**config.mk**
```make
export PLATFORM = asap7
export DESIGN_NAME = expansion_shiftreg_ctrl_flat
export DESIGN_NICKNAME = d
export VERILOG_FILES = /design/src/rtl/expansion_shiftreg_ctrl_if.sv /design/src/rtl/expansion_shiftreg_ctrl.sv /design/src/flat_wrapper.sv
export SDC_FILE = /design/constraint.sdc
export NUM_CORES = 1
export LEC_CHECK = 0
export BUFFER_PORTS_ARGS = -buffer_cell BUFx4_ASAP7_75t_R
export CORE_UTILIZATION = 35
export CORNER = TC
export CTS_CLUSTER_SIZE = 30
export DETAILED_ROUTE_END_ITERATION = 16
export SLEW_MARGIN = 15
export SYNTH_ARGS = -nofsm -noshare
export SYNTH_HDL_FRONTEND = slang
export SYNTH_SLANG_ARGS = --single-unit
```
**constraint.sdc**
```tcl
# times in ps, capacitances in fF
create_clock -name clk -period 355 [get_ports clk]
set_input_delay 17.75 -clock clk [delete_from_list [all_inputs] [get_ports clk]]
set_output_delay 17.75 -clock clk [all_outputs]
set_load 1 [all_outputs]
```
**src/rtl/expansion_shiftreg_ctrl_if.sv**
```systemverilog
// expansion_shiftreg_ctrl_if
//
// Groups every non-clock signal of the shift-register transfer scheduler.
//   Host side  : data_out, wr_req (to controller); data_in, in_valid,
//                frame_cnt, busy (from controller)
//   Engine side: eng_busy, eng_done, eng_in (to controller);
//                eng_start, eng_out (from controller)
//   Errors     : err_clr (to controller); err_timeout (from controller)
// Modport slave is the controller's view; master is the host/engine view.
interface expansion_shiftreg_ctrl_if #(
    parameter int WIDTH = 8
);
    logic [WIDTH-1:0] data_out;
    logic             wr_req;
    logic [WIDTH-1:0] data_in;
    logic             in_valid;
    logic [15:0]      frame_cnt;
    logic             busy;
    logic             eng_start;
    logic [WIDTH-1:0] eng_out;
    logic             eng_busy;
    logic             eng_done;
    logic [WIDTH-1:0] eng_in;
    logic             err_timeout;
    logic             err_clr;

    modport slave (
        input  data_out, wr_req, eng_busy, eng_done, eng_in, err_clr,
        output data_in, in_valid, frame_cnt, busy, eng_start, eng_out, err_timeout
    );

    modport master (
        output data_out, wr_req, eng_busy, eng_done, eng_in, err_clr,
        input  data_in, in_valid, frame_cnt, busy, eng_start, eng_out, err_timeout
    );
endinterface

```
**src/rtl/expansion_shiftreg_ctrl.sv**
```systemverilog
// expansion_shiftreg_ctrl
//
// Transfer scheduler for the shift-register I/O expansion engine. A frame is
// launched on a periodic refresh expiry or on a host write request. The output
// word is frozen into eng_out when a frame is launched and the input word is
// published as a single snapshot (data_in + one-cycle in_valid) when the
// engine reports completion.
//
// Ports:
//   clk    in  system clock
//   rst_n  in  asynchronous active-low reset
//   bus    expansion_shiftreg_ctrl_if.slave
//          host  : data_out, wr_req -> ; data_in, in_valid, frame_cnt, busy <-
//          engine: eng_busy, eng_done, eng_in -> ; eng_start, eng_out <-
//          errors: err_clr -> ; err_timeout <-
//
// Optional feature: define SHIFTREG_WATCHDOG_EN to enable the WAIT-state
// watchdog (TIMEOUT cycles from eng_start) and the sticky err_timeout flag.
// Without it err_timeout is tied low and err_clr is ignored.
module expansion_shiftreg_ctrl #(
    parameter int WIDTH   = 8,
    parameter int REFRESH = 1000,
    parameter int TIMEOUT = 4096
) (
    input  logic                     clk,
    input  logic                     rst_n,
    expansion_shiftreg_ctrl_if.slave bus
);

    localparam logic [1:0] IDLE  = 2'd0;
    localparam logic [1:0] START = 2'd1;
    localparam logic [1:0] WAIT  = 2'd2;
    localparam logic [1:0] LATCH = 2'd3;

    localparam int               REF_W    = (REFRESH > 1) ? $clog2(REFRESH) : 1;
    localparam logic [REF_W-1:0] REF_LAST = REF_W'(REFRESH - 1);

    logic [1:0]       state;
    logic [REF_W-1:0] ref_cnt;
    logic             pending;
    logic             eng_start_q;
    logic             busy_q;
    logic             in_valid_q;
    logic [WIDTH-1:0] eng_out_q;
    logic [WIDTH-1:0] data_in_q;
    logic [15:0]      frame_cnt_q;

    logic trigger;
    logic frame_done;
    logic wd_expire;

    // Any of the three launch sources; a simultaneous write and refresh
    // expiry still launch only one frame since both are consumed together.
    assign trigger    = bus.wr_req || pending || (ref_cnt == REF_LAST);
    // Completion is only honoured while waiting on the engine.
    assign frame_done = (state == WAIT) && bus.eng_done;

    always_ff @(posedge clk or negedge rst_n) begin
        if (!rst_n) begin
            state       <= IDLE;
            ref_cnt     <= '0;
            pending     <= 1'b0;
            eng_start_q <= 1'b0;
            busy_q      <= 1'b0;
            in_valid_q  <= 1'b0;
            eng_out_q   <= '0;
            data_in_q   <= '0;
            frame_cnt_q <= '0;
        end else begin
            eng_start_q <= 1'b0;
            in_valid_q  <= 1'b0;
            // Written every cycle so the count is always a function of its
            // own previous value.
            frame_cnt_q <= frame_cnt_q + 16'(frame_done);

            // Saturating at the last value keeps a refresh that fell due
            // mid-frame armed until the controller is back in IDLE.
            if (ref_cnt != REF_LAST) begin
                ref_cnt <= ref_cnt + REF_W'(1);
            end

            if (bus.wr_req && (state != IDLE)) begin
                pending <= 1'b1;
            end

            case (state)
                IDLE: begin
                    if (trigger) begin
                        eng_out_q   <= bus.data_out;
                        pending     <= 1'b0;
                        eng_start_q <= 1'b1;
                        busy_q      <= 1'b1;
                        ref_cnt     <= '0;
                        state       <= START;
                    end
                end
                START: begin
                    state <= WAIT;
                end
                WAIT: begin
                    // Snapshot is published on the edge that sees eng_done so
                    // data_in/in_valid/frame_cnt all move together in LATCH.
                    if (bus.eng_done) begin
                        data_in_q  <= bus.eng_in;
                        in_valid_q <= 1'b1;
                        busy_q     <= 1'b0;
                        state      <= LATCH;
                    end else if (wd_expire) begin
                        busy_q <= 1'b0;
                        state  <= IDLE;
                    end
                end
                default: begin
                    state <= IDLE;
                end
            endcase
        end
    end

`ifdef SHIFTREG_WATCHDOG_EN
    localparam int              WD_W    = $clog2(TIMEOUT + 1);
    localparam logic [WD_W-1:0] WD_LAST = WD_W'(TIMEOUT);

    logic [WD_W-1:0] wd_cnt;
    logic            err_q;

    // Counter is 0 in the START cycle, so it equals the number of cycles
    // elapsed since eng_start.
    assign wd_expire = (state == WAIT) && !bus.eng_done && (wd_cnt == WD_LAST);

    always_ff @(posedge clk or negedge rst_n) begin
        if (!rst_n) begin
            wd_cnt <= '0;
            err_q  <= 1'b0;
        end else begin
            if (state == IDLE) begin
                wd_cnt <= '0;
            end else if (wd_cnt != WD_LAST) begin
                wd_cnt <= wd_cnt + WD_W'(1);
            end

            // A new timeout takes priority over a simultaneous clear.
            if (wd_expire) begin
                err_q <= 1'b1;
            end else if (bus.err_clr) begin
                err_q <= 1'b0;
            end
        end
    end

    assign bus.err_timeout = err_q;
`else
    logic unused_wd;

    assign wd_expire       = 1'b0;
    assign bus.err_timeout = 1'b0;
    assign unused_wd       = ^{bus.err_clr, 32'(TIMEOUT)};
`endif

    // eng_busy is informational only; completion is signalled by eng_done.
    logic unused_busy;
    assign unused_busy = bus.eng_busy;

    assign bus.eng_start = eng_start_q;
    assign bus.eng_out   = eng_out_q;
    assign bus.busy      = busy_q;
    assign bus.data_in   = data_in_q;
    assign bus.in_valid  = in_valid_q;
    assign bus.frame_cnt = frame_cnt_q;

endmodule

```
**src/flat_wrapper.sv**
```systemverilog
// flat-port wrapper written by rule: the top's interface ports become plain ports
module expansion_shiftreg_ctrl_flat 
#(
    parameter int WIDTH   = 8,
    parameter int REFRESH = 1000,
    parameter int TIMEOUT = 4096
)
  (clk, rst_n, bus_data_out, bus_wr_req, bus_eng_busy, bus_eng_done, bus_eng_in, bus_err_clr, bus_data_in, bus_in_valid, bus_frame_cnt, bus_busy, bus_eng_start, bus_eng_out, bus_err_timeout);
  expansion_shiftreg_ctrl_if #(.WIDTH(WIDTH)) bus_i ();
  input  logic clk;
  input  logic rst_n;
  input wire logic [$bits(bus_i.data_out)-1:0] bus_data_out;
  input wire logic [$bits(bus_i.wr_req)-1:0] bus_wr_req;
  input wire logic [$bits(bus_i.eng_busy)-1:0] bus_eng_busy;
  input wire logic [$bits(bus_i.eng_done)-1:0] bus_eng_done;
  input wire logic [$bits(bus_i.eng_in)-1:0] bus_eng_in;
  input wire logic [$bits(bus_i.err_clr)-1:0] bus_err_clr;
  output wire logic [$bits(bus_i.data_in)-1:0] bus_data_in;
  output wire logic [$bits(bus_i.in_valid)-1:0] bus_in_valid;
  output wire logic [$bits(bus_i.frame_cnt)-1:0] bus_frame_cnt;
  output wire logic [$bits(bus_i.busy)-1:0] bus_busy;
  output wire logic [$bits(bus_i.eng_start)-1:0] bus_eng_start;
  output wire logic [$bits(bus_i.eng_out)-1:0] bus_eng_out;
  output wire logic [$bits(bus_i.err_timeout)-1:0] bus_err_timeout;
  assign bus_i.data_out = bus_data_out;
  assign bus_i.wr_req = bus_wr_req;
  assign bus_i.eng_busy = bus_eng_busy;
  assign bus_i.eng_done = bus_eng_done;
  assign bus_i.eng_in = bus_eng_in;
  assign bus_i.err_clr = bus_err_clr;
  assign bus_data_in = bus_i.data_in;
  assign bus_in_valid = bus_i.in_valid;
  assign bus_frame_cnt = bus_i.frame_cnt;
  assign bus_busy = bus_i.busy;
  assign bus_eng_start = bus_i.eng_start;
  assign bus_eng_out = bus_i.eng_out;
  assign bus_err_timeout = bus_i.err_timeout;
  expansion_shiftreg_ctrl #(.WIDTH(WIDTH), .REFRESH(REFRESH), .TIMEOUT(TIMEOUT)) u_core (.clk(clk), .rst_n(rst_n), .bus(bus_i));
endmodule
```
======== Word level (Yosys, flattened, before mapping) ========
Index checks and enable logic that the tools add are counted.
storage, ports and cells
  word-level logic and storage cells ...... 44
  register bits ........................... 48
operators by class
  muxes and demuxes ....................... 16
  reduce and logical (&&, ||, !) cells .... 11
  equality and inequality tests ........... 6
  add/sub/neg operators ................... 2
operator list
  cell                   number
  $mux 10                3
  $add 16x1->16          1
  $add 10x1->10 const B  1
  $eq 10x10->1 const B   1
  $ne 10x10->1 const B   1
  $mux 1                 9
  $pmux 2 s3             1
  $reduce_and 2->1       3
  $mux 2                 2
  $reduce_bool 2->1      2
  $reduce_and 3->1       1
  $eq 2x1->1 const B     1
  $eq 2x2->1 const B     1
  $logic_and 1x1->1      2
  $logic_not 2->1        1
  $logic_or 1x1->1       2
  $ne 2x1->1 const B     1
  $ne 2x2->1 const B     1
  $pmux 1 s2             1

======== Depth between registers and ports, before layout ========
Gate-level depths: netlist of run 1.
  word-level depth ........................ 5
  gate-level depth with buffers ........... 7

======== Worst setup path before layout of run 1 ========
No wires, ideal clock.
  path kind ............................... reg2reg
  from .................................... reg u_core.ref_cnt[5]
  to ...................................... reg u_core.eng_out_q[0], in the netlist u_core.bus.eng_out[0]
  setup time .............................. 26.4 ps
  required time ........................... 328.6 ps
  path buffers ............................ 1
  data arrival time ....................... 234.9 ps
  stages on the path, launching flop included .. 6
  period minus slack after synthesis ...... 261.3 ps
  slack ................................... 93.7 ps
  cell sequence ........................... DFFASRHQNx1 OR4x1 OR4x1 AO21x2 BUFx6f AOI21x1
on the way
  cells in the longest elaborated chain, start to end .. 3
RTL lines
  item                        line                           text
  from (decl)                 expansion_shiftreg_ctrl.sv:39  logic [REF_W-1:0] ref_cnt;
  from (signal assigned)      expansion_shiftreg_ctrl.sv:79  ref_cnt <= ref_cnt + REF_W'(1);
  $eq 10x10->1                expansion_shiftreg_ctrl.sv:54  assign trigger = bus.wr_req || pending || (ref_cnt == REF_LAST);
  $logic_or 1x1->1            expansion_shiftreg_ctrl.sv:54
  $reduce_and 2->1 (no line)  -
  to (signal assigned)        expansion_shiftreg_ctrl.sv:89  eng_out_q <= bus.data_out;
  to (decl)                   expansion_shiftreg_ctrl.sv:44  logic [WIDTH-1:0] eng_out_q;
Every way passes these cells.
A chain may end at the register's enable or synchronous reset.

======== Final worst setup path of run 1 ========
  from .................................... reg u_core.ref_cnt[5]
  to ...................................... reg u_core.ref_cnt[8]
on the way
  cells in the longest elaborated chain, start to end .. 4
  elaborated cells on any way between the ends .. 7
RTL lines
  item                                                line                                                          text
  $add 10x1->10, or another cell as far along         expansion_shiftreg_ctrl.sv:79
  $mux 10 / $logic_or 1x1->1 (equally long branches)  expansion_shiftreg_ctrl.sv:78, expansion_shiftreg_ctrl.sv:54
  $mux 10                                             expansion_shiftreg_ctrl.sv:88                                 if (trigger) begin
  $mux 10 *                                           expansion_shiftreg_ctrl.sv:86                                 case (state)
Every way passes the cells marked *; elsewhere a longest branch is shown, timed or not.

==> metrics.md, run 1 <==
| Metric | Value |
|---|---|
| Status | `finished, final reports clean` |
| Worst R2R End | `u_core.ref_cnt[8]$_DFF_PN0_` |
| Worst slack, placed | `57.2 ps` |
| H-tree levels | `2` |
| Root buffer cell | `BUFx2` |
| CP max-delay cell | `DFFASRHQNx1` |
| Pwr dens | `13400 nW/um^2` |
| Final number of hold-violating endpoints | `0` |
| Most numerous cell on the critical path | `OR4x1` |
| Die width | `11.7 um` |
| Setup crit start | `u_core.ref_cnt[5]$_DFF_PN0_` |
| Vias per cell | `5.43` |
| Slew Limit Fails | `0` |
| Max Clock Skew | `6.23 ps` |
| Die ar. | `137 um^2` |
| CP required | `406 ps` |
| Worst path max stage delay | `79 ps` |
| Max clock buf depth | `2` |
| Die Y | `11.7 um` |
| # diodes | `0` |
| Library cells used by synthesis | `27` |
| Vias post-DR | `2188` |
| Multi-input logic area | `12.2 um^2` |
| Detailed Route Iter0 Violations | `59` |
| Number of buffers and inverters on the critical path | `0` |
| Yosys Warn Count | `1` |
| CTS clk-pin slew, worst paths | `42 ps` |
| Final instance area | `44.4 um^2` |
| Antenna viol nets, final | `0` |
| Detailed Place HPWL | `398 um` |
| Layout Nets | `354` |
| DP Area | `42.0 um^2` |
| Crit end category | `flop` |
| Worst slew pin tran | `213 ps` |
| Detailed Routing Iterations Pass 1 | `2` |
| Mapped Avg Cell Area | `0.160 um^2` |
| Hold_buf cts | `25` |
| Seq cells post-synth | `48` |
| Placed Cells incl. Taps | `370` |
| Setup CP Type | `flop to flop` |
| Slew Limit Headroom | `33.3%` |
| Filler instances | `501` |
| CP delay by family, top | `compound AO/OA/AOI/OAI gates` |
| Worst R2R Start | `u_core.ref_cnt[5]$_DFF_PN0_` |
| Startpoint Class | `flop` |
| CP arrival | `357 ps` |
| Setup Viol. Count Final | `0` |
| Lkg Pwr | `0.0313 uW` |
| M4 wire length | `46 um` |
| Peak VDD IR | `3.49 mV` |
| CTS tree | `built` |
| Global-route wire length before repair | `934 um` |
| Worst Path Max Fanout | `21` |
| Congestion Overflow GR | `0` |
| Setup TNS | `0 ps` |
| Ports | `58` |
| Total GRT Usage | `5.15%` |
| Cells after Synth | `206` |
| Vias in the first global route | `2156` |
| HP Class | `input pin to flop` |
| Setup Buffers After CTS | `0` |
| Post-route DRC violation count | `0` |
| WL M2 | `217 um` |
| M3 wire len | `258 um` |
| Synthesized area | `33.0 um^2` |
| Max-cap viol count | `0` |
| Port bufs | `54` |
| Initial Util | `36.2%` |
| Final worst slack | `49.4 ps` |
| Detailed Route WL | `552 um` |
| Cell Rows | `35` |
| Core ar. | `91.3 um^2` |
| Sequential area share after synthesis | `55.1%` |
| Reg-to-reg slack, setup | `49 ps` |
| Layout cell share with drive strength beyond 1 | `38.4%` |
| WHS | `4.74 ps` |
| Worst hold path depth | `3` |
| CTS Sinks | `48` |
| Placer Congestion | `0.511` |
| Max Fclk | `3270 MHz` |
| Worst-skew pair later-pin latency | `56 ps` |
| R2R depth | `4` |
| Largest net degree at the start of global routing | `49` |
| Final min period | `306 ps` |
| Total CTS buffers | `5` |
| Layout area overhead | `34.4%` |
| Wire length per cell | `1.37 um` |
| Hold wc startpoint | `bus_eng_in[0]` |
| Register area | `18.2 um^2` |
| RSZ-0062 raised after global routing | `no` |
| Finished Layout Cells | `403` |
| Hold Crit Endpoint | `u_core.bus.data_in[0]$_DFFE_PN0P_` |
| Worst path cell trace | `OR4x1, OR4x1, AO21x2, OA211x2` |
| Final period util | `86.1%` |
| CTS resizes | `0` |
worst max-delay path by stage:
stage	endpoint	slack (ps)	cells after the start
floorplan	u_core.bus.eng_out[0]$_DFFE_PN0P_	94	5
finish	u_core.ref_cnt[8]$_DFF_PN0_	49	4
detailed placement	u_core.ref_cnt[8]$_DFF_PN0_	57	4
CTS	u_core.ref_cnt[8]$_DFF_PN0_	48	4
global placement	u_core.ref_cnt[8]$_DFF_PN0_	59	4
global route	u_core.ref_cnt[8]$_DFF_PN0_	41	4
per-stage QoR:
stage | utilization, % | power [uW]
2_1_floorplan | - | 440
3_3_place_gp | 46.0 | 527
3_5_place_dp | 46.0 | 530
4_1_cts | 48.6 | 603
5_1_grt | 48.6 | 622
6_report | 48.6 | 596
cell usage in the layout, fill, tap and decap left out, types with 2 or more instances in the layout:
cell type	n
AO21x1	8
OA21x2	4
AND2x2	12
BUFx2	32
NAND2x1	7
BUFx3	2
XNOR2x1	2
OR5x1	4
AOI21x1	9
AND3x1	6
BUFx4	54
AOI211x1	8
OAI21x1	7
OR2x2	5
XOR2x2	3
OR3x1	11
INVx1	38
TIEHIx1	48
XNOR2x2	11
OR4x1	7
DFFASRHQNx1	48
cell type report:
class	instances	share of cell area, %
Sequential cell	48	41.0
Multi-Input combinational cell	108	27.4
Timing Repair Buffer	81	16.9
Tie cell	49	4.83
Tap cell	70	4.60
Inverter	39	3.87
Clock buffer	7	1.15
Clock inverter	1	0.230
cells by family after synthesis:
logic type / share of synthesized area (%)
buffers and inverters: 7.77
other: 0.265
and+or+nand+nor: 15.1
DFF: 55.1
xor gates and xnor gates: 7.86
AOI/OAI and AO/OA: 13.9
flip-flops by register name (all words and copies together) (netlist names):
name,flops
u_core.pending,1
u_core.state,2
u_core.bus.eng_out,8
u_core.bus.in_valid,1
u_core.bus.frame_cnt,16
u_core.bus.busy,1
u_core.bus.eng_start,1
u_core.bus.data_in,8
u_core.ref_cnt,10
report_power, final:
group	leakage (uW)	total (uW)	internal (uW)	switching [uW]
clock network	0.000605	71.6	21.7	49.9
registers	0.00802	261	216	44.7
logic	0.0226	264	149	115
synthesized netlist by cell type, drive strengths merged:
cell type | instances | share of area [%]
TIEHI | 1 | 0.13
OA21 | 4 | 1.2
AND3 | 6 | 1.6
XOR2 | 3 | 1.5
INV | 39 | 5.2
AND2 | 12 | 3.2
NAND2 | 8 | 2.3
OR3 | 11 | 2.9
OR5 | 4 | 1.4
BUF | 9 | 2.6
AOI21 | 9 | 3.2
OA211 | 1 | 0.35
TIELO | 1 | 0.13
AOI211 | 8 | 4.2
NOR2 | 1 | 0.26
AO21 | 9 | 2.4
OR2 | 5 | 1.3
OR4 | 7 | 2.2
DFFASRHQN | 48 | 55
OAI21 | 7 | 2.5
XNOR2 | 13 | 6.4
tightest hold or removal path: stages:
cell and delay, ps:
BUFx4 22, OR3x1 28, OA21x2 17
per-layer routing:
| layer | track usage, % | part of all wire [%] |
|---|---|---|
| M2 | 11.0 | 39 |
| M3 | 9.97 | 47 |
| M4 | 2.03 | 8.3 |
| M5 | 2.40 | 5.4 |
| M6 | 0 | 0 |
| M7 | 0 | 0 |
Note: power is estimated with default switching activity, not from simulation.
==> run 2: changes to the inputs <==
ABC_AREA = 1   (was default)
CAP_MARGIN = 20   (was default)
==> metrics.md, run 2 <==
| Metric | Value |
|---|---|
| Sequential area share after synthesis | `47.2%` |
| Max reg flops | `16` |
| RSZ-0062 raised after global routing | `no` |
| Vias post-DR | `2433` |
| Crit end category | `flop` |
| Post-synthesis adder-cell area fraction | `0%` |
| Mapped Avg Cell Area | `0.153 um^2` |
| Power share of the clock group | `12.2%` |
| Net Switching | `254 uW` |
| Slew Limit Fails | `0` |
| Combinational cell fraction of total power | `49.4%` |
| Seq cells post-synth | `48` |
| Setup TNS | `0 ps` |
| Total CTS buffers | `5` |
| Max Clock Skew | `5.90 ps` |
| Vias per cell | `5.21` |
| Most common cell after layout, fill and taps aside | `BUFx4` |
| Die Y | `12.5 um` |
| Worst R2R End | `u_core.bus.eng_out[6]$_DFFE_PN0P_` |
| Synth area leaders | `DFFASRHQNx1 47%, NOR2x1 6.1%, INVx1 5.7%, XOR2x2 5.4%, NAND3x1 5.0%` |
| Top post-synthesis cells by count | `50 x INVx1, 48 x DFFASRHQNx1, 27 x NOR2x1` |
| Largest net degree at the start of global routing | `49` |
| Lkg Pwr | `0.0357 uW` |
| Cell Rows | `38` |
| Peak VDD IR | `3.66 mV` |
| Most instantiated library cell after synthesis | `INVx1` |
| Simple-gate share of the synthesized area | `28.4%` |
| Die ar. | `156 um^2` |
| Library cells used by synthesis | `30` |
| Detailed Routing Iterations Pass 1 | `2` |
| Max Fclk | `3430 MHz` |
| Worst Path Max Fanout | `17` |
| Final period util | `82.1%` |
| Seq pwr share | `38.4%` |
| Int Power | `406 uW` |
| H-tree levels | `2` |
| Yosys top cell area share | `47.2%` |
| Layout area overhead | `32.3%` |
| CTS Sinks | `48` |
| Commonest non-fill, non-tap cells in the layout | `54 x BUFx4, 50 x INVx1, 48 x DFFASRHQNx1, 48 x TIEHIx1, 42 x BUFx2` |
| Placed Cells incl. Taps | `422` |
| Pwr dens | `13000 nW/um^2` |
| Final min period | `292 ps` |
| # diodes | `0` |
| Detailed Route Iter0 Violations | `43` |
| Port bufs | `54` |
| Vias in the first global route | `2505` |
| Synthesized area | `38.5 um^2` |
| Slew Limit Headroom | `33.1%` |
| Cells after Synth | `251` |
| Layout Nets | `412` |
| Setup Buffers After CTS | `0` |
| CP required | `396 ps` |
| Initial Util | `36.0%` |
| CTS clk-pin slew, worst paths | `46 ps` |
| Setup crit start | `u_core.ref_cnt[0]$_DFF_PN0_` |
| DP Area | `47.5 um^2` |
| Yosys Warn Count | `1` |
| Reg-to-reg slack, setup | `63 ps` |
| Antenna viol nets, final | `0` |
| CTS tree | `built` |
| Ports | `58` |
| Total GRT Usage | `5.43%` |
| Worst R2R Start | `u_core.ref_cnt[0]$_DFF_PN0_` |
| Compound-cell area share of the yosys netlist | `9.73%` |
| Detailed Route WL | `615 um` |
| R2R depth | `6` |
| Combinational family with the most area after synthesis | `simple AND/OR/NAND/NOR gates` |
| WHS | `11.4 ps` |
| Global-route wire length before repair | `1090 um` |
| Startpoint Class | `flop` |
| Worst-skew pair later-pin latency | `59 ps` |
| Post-route DRC violation count | `0` |
| Fraction of registers with async set/reset | `100%` |
| Worst slack, placed | `70.8 ps` |
| Ys flop type | `DFFASRHQNx1` |
| Setup CP Type | `flop to flop` |
| Final instance area | `51.0 um^2` |
| Worst slew pin tran | `214 ps` |
| Most area-hungry cell type in the Yosys netlist | `DFFASRHQNx1` |
| Status | `finished, final reports clean` |
| End of the critical path | `u_core.bus.eng_out[6]$_DFFE_PN0P_` |
| HP Class | `input pin to flop` |
| Layout cell share with drive strength beyond 1 | `41.9%` |
| CP arrival | `332 ps` |
| Finished Layout Cells | `467` |
| Detailed Place HPWL | `447 um` |
| Placer Congestion | `0.524` |
| Xor/xnor share of the synthesized area | `6.25%` |
| Wire length per cell | `1.32 um` |
| Root buffer cell | `BUFx2` |
| Sw Share | `38.5%` |
| Max clock buf depth | `2` |
| Core ar. | `107 um^2` |
| Final number of hold-violating endpoints | `0` |
| Congestion Overflow GR | `0` |
| Die width | `12.5 um` |
| Setup Viol. Count Final | `0` |
| Final worst slack | `63.4 ps` |
| Max-cap viol count | `0` |
## run 2: cell types whose count changed after synthesis, sizes merged, moves of 6 or more
cell	previous run	this run
XOR2	3	13
OR4	7	0
NAND3	0	14
NAND2	8	19
NOR2	1	35
OR3	11	0
AOI211	8	2
AO21	9	18
XNOR2	13	2
INV	39	52
## run 2: area by class of cell
type                    instances  area, um^2
clock buffers                   6       0.539
tie cells                      49        2.14
flip-flops and latches         48        18.2
inverters                      52        2.30
well taps                      76        2.22
multi-input cells             142        17.1
clock inverters                 2       0.175
repair buffers                 92        8.30
fillers                       582        56.0
## run 2: worst min-delay path by stage
stage,slack (ps),cells past startpoint,end,start
3_5_place_dp,45,1,u_core.bus.eng_out[1]$_DFFE_PN0P_,rst_n
3_3_place_gp,46,1,u_core.bus.eng_out[1]$_DFFE_PN0P_,rst_n
4_1_cts,0.03,4,u_core.bus.eng_out[6]$_DFFE_PN0P_,bus_data_out[6]
2_1_floorplan,-3,0,u_core.bus.busy$_DFFE_PN0P_,rst_n
5_1_grt,5,4,u_core.bus.data_in[1]$_DFFE_PN0P_,bus_eng_in[1]
6_report,11,4,u_core.bus.data_in[1]$_DFFE_PN0P_,bus_eng_in[1]
## run 2: logic make-up (layout without fill, tap and decap cells)
kind of cell | after synthesis | in the layout
flip-flops | 48 | 48
XOR/XNOR | 15 | 15
AO/OA/AOI/OAI | 35 | 35
AND/OR/NAND/NOR | 92 | 92
buffers and inverters | 59 | 152
other | 2 | 49
## run 2: worst max-delay path, cell delays in order, from the launching register on
cell and delay (ps):
DFFASRHQNx1 90, NOR3x2 36, NAND2x2 22, OAI21x1 24, BUFx3 44, AO21x2 40
NAND2x2 11
## run 2: what timing repair did
action / in CTS / in global routing
hold endpoints to repair: 66 / 4
hold buffers: 33 / 4
resized for setup: 0 / 0
## run 2: through the flow
step                      power [uW]  utilization (%)
final                            660             47.7
after global routing             693             47.7
after CTS                        668             47.4
after detailed placement         582             44.5
after global placement           580             44.5
after floorplan                  501                -
## run 2: layer usage
| layer | vias up | wire length [um] | track usage, % |
|---|---|---|---|
| M2 | 1329 | 237 | 11.1 |
| M5 | 0 | 33 | 1.95 |
| M3 | 86 | 297 | 11.0 |
| M1 | 979 | - | - |
| M7 | - | 0 | 0 |
| M4 | 39 | 47 | 2.49 |
| M6 | 0 | 0 | 0 |
## run 2: power groups by stage
| stage | sequential, uW | combinational (uW) | clock (uW) |
|---|---|---|---|
| 3_3_place_gp | 259 | 321 | 0 |
| 5_1_grt | 259 | 346 | 88.1 |
| 3_5_place_dp | 260 | 323 | 0 |
| 4_1_cts | 254 | 330 | 83.7 |
| 2_1_floorplan | 255 | 246 | 0 |
| 6_report | 253 | 326 | 80.5 |
==> run 3: changes to the inputs <==
clock period = 250 ps   (was 355 ps; I/O delays follow)
==> metrics.md, run 3 (synthesized netlist as in run 2, its figures left out) <==
| Metric | Value |
|---|---|
| CTS clk-pin slew, worst paths | `40 ps` |
| Antenna viol nets, final | `0` |
| GR Layer Usage M2 | `11.5%` |
| Worst Path Max Fanout | `3` |
| Setup Viol. Count Final | `0` |
| Register area | `18.2 um^2` |
| Max reg flops | `16` |
| Final min period | `239 ps` |
| Detailed Route Iter0 Violations | `64` |
| Detailed Routing Iterations Pass 1 | `3` |
| Initial Util | `36.0%` |
| Setup crit start | `u_core.ref_cnt[1]$_DFF_PN0_` |
| Final period util | `95.8%` |
| Final number of hold-violating endpoints | `0` |
| Slew Limit Fails | `0` |
| Layout Nets | `435` |
| Congestion Overflow GR | `0` |
| Most common cell after layout, fill and taps aside | `BUFx4` |
| CP max-delay cell | `DFFASRHQNx1` |
| Largest net degree at the start of global routing | `49` |
| Die Y | `12.5 um` |
| Worst path max stage delay | `79 ps` |
| Max Fclk | `4180 MHz` |
| Max-cap viol count | `0` |
| Most numerous cell on the critical path | `BUFx3` |
| Final instance area | `53.1 um^2` |
| Placer Congestion | `0.530` |
| Startpoint Class | `flop` |
| Detailed Place HPWL | `471 um` |
| Port bufs | `54` |
| Slew Limit Headroom | `31.6%` |
| Detailed Route WL | `654 um` |
| Multi-input logic area | `17.1 um^2` |
| Die width | `12.5 um` |
| Total CTS buffers | `5` |
| Commonest non-fill, non-tap cells in the layout | `54 x BUFx4, 50 x INVx1, 48 x DFFASRHQNx1, 48 x TIEHIx1, 44 x BUFx2` |
| GRT busiest layer | `M2` |
| H-tree levels | `2` |
| GRT M4 Usage | `2.70%` |
| Core ar. | `107 um^2` |
| Crit end category | `flop` |
| Number of buffers and inverters on the critical path | `2` |
| Final worst slack | `10.6 ps` |
| Total power draw | `988 uW` |
| Peak VDD IR | `5.73 mV` |
| Worst slack, placed | `12.2 ps` |
| Global-route wire length before repair | `1110 um` |
| Pwr dens | `18600 nW/um^2` |
| CTS tree | `built` |
| Layout area overhead | `37.9%` |
| # diodes | `0` |
| M3 usage | `11.1%` |
| Reg-to-reg slack, setup | `11 ps` |
| Worst-skew pair later-pin latency | `57 ps` |
| WL M2 | `249 um` |
| CTS Sinks | `48` |
| CP required | `291 ps` |
| Vias in the first global route | `2570` |
| Setup CP Type | `flop to flop` |
| Worst slew pin tran | `219 ps` |
| HP Class | `input pin to flop` |
| WHS | `10.3 ps` |
| CP delay by family, top | `flip-flops` |
| Worst path cell trace | `NOR3x2, BUFx3, NAND2x1, BUFx3, NOR2x1, XOR2x2, NOR2x2` |
| DP Area | `49.3 um^2` |
| Max Clock Skew | `5.71 ps` |
| Ports | `58` |
| Setup TNS | `0 ps` |
| Layout cell share with drive strength beyond 1 | `45.2%` |
| M3 wire len | `319 um` |
| Die ar. | `156 um^2` |
| Max clock buf depth | `2` |
| Worst R2R Start | `u_core.ref_cnt[1]$_DFF_PN0_` |
| Wire length per cell | `1.33 um` |
| Vias per cell | `5.07` |
| Cell Rows | `38` |
| Post-route DRC violation count | `0` |
| Filler instances | `611` |
| Hold wc startpoint | `bus_eng_in[1]` |
| Lkg Pwr | `0.0395 uW` |
| RSZ-0062 raised after global routing | `no` |
| Root buffer cell | `BUFx2` |
| Total GRT Usage | `5.54%` |
| Vias post-DR | `2486` |
| M4 wire length | `51 um` |
| CP arrival | `281 ps` |
| Status | `finished, final reports clean` |
## run 3: changes by cell type in the layout (fill, tap and decap cells not counted)
cell	previous run	this run
BUFx2	42	44
BUFx6f	0	3
BUFx3	1	21
INVx4	2	0
## run 3: power breakdown
part           leakage [uW]  total [uW]  switching, uW  internal, uW
clock              0.000716         111           69.8          41.6
combinational        0.0308         528            247           281
sequential          0.00796         349           49.5           299
total                0.0395         988            366           622
## run 3: area by class of cell
cell class,count,area share [%]
Multi-Input combinational cell,142,32.2
Tie cell,49,4.04
Timing Repair Buffer,115,19.7
Tap cell,76,4.17
Clock buffer,8,1.29
Sequential cell,48,34.3
Inverter,52,4.34
## run 3: worst paths after layout
check | end | depth (start not counted)
setup reg to reg | u_core.ref_cnt[6]$_DFF_PN0_ | 7
min in group asynchronous | u_core.bus.eng_out[1]$_DFFE_PN0P_ | 3
hold / removal | u_core.bus.data_in[1]$_DFFE_PN0P_ | 4
setup / recovery | u_core.ref_cnt[6]$_DFF_PN0_ | 7
hold reg to reg | u_core.bus.eng_out[1]$_DFFE_PN0P_ | 2
max in group asynchronous | u_core.bus.data_in[3]$_DFFE_PN0P_ | 3
## run 3: metrics by stage
step / instances / util [%]
2_1_floorplan: 298 / -
3_3_place_gp: 441 / 46.1
3_5_place_dp: 441 / 46.1
4_1_cts: 486 / 49.3
5_1_grt: 490 / 49.7
6_report: 490 / 49.7
## run 3: metal layers
layer,vias to the layer above,part of all wire (%)
M7,-,0
M6,0,0
M5,0,5.0
M4,36,7.8
M3,85,49
M2,1340,38
M1,1025,-
## run 3: what timing repair did
item	CTS	global route
resized for setup	0	1
hold buffers	37	0
endpoints found under the setup margin	0	7
hold endpoints to repair	66	0
setup buffers	0	3
## run 3: tightest hold or removal path, delay by kind of cell
family          cells  cell delay, ps
compound gates      1              19
buf+inv             3              56
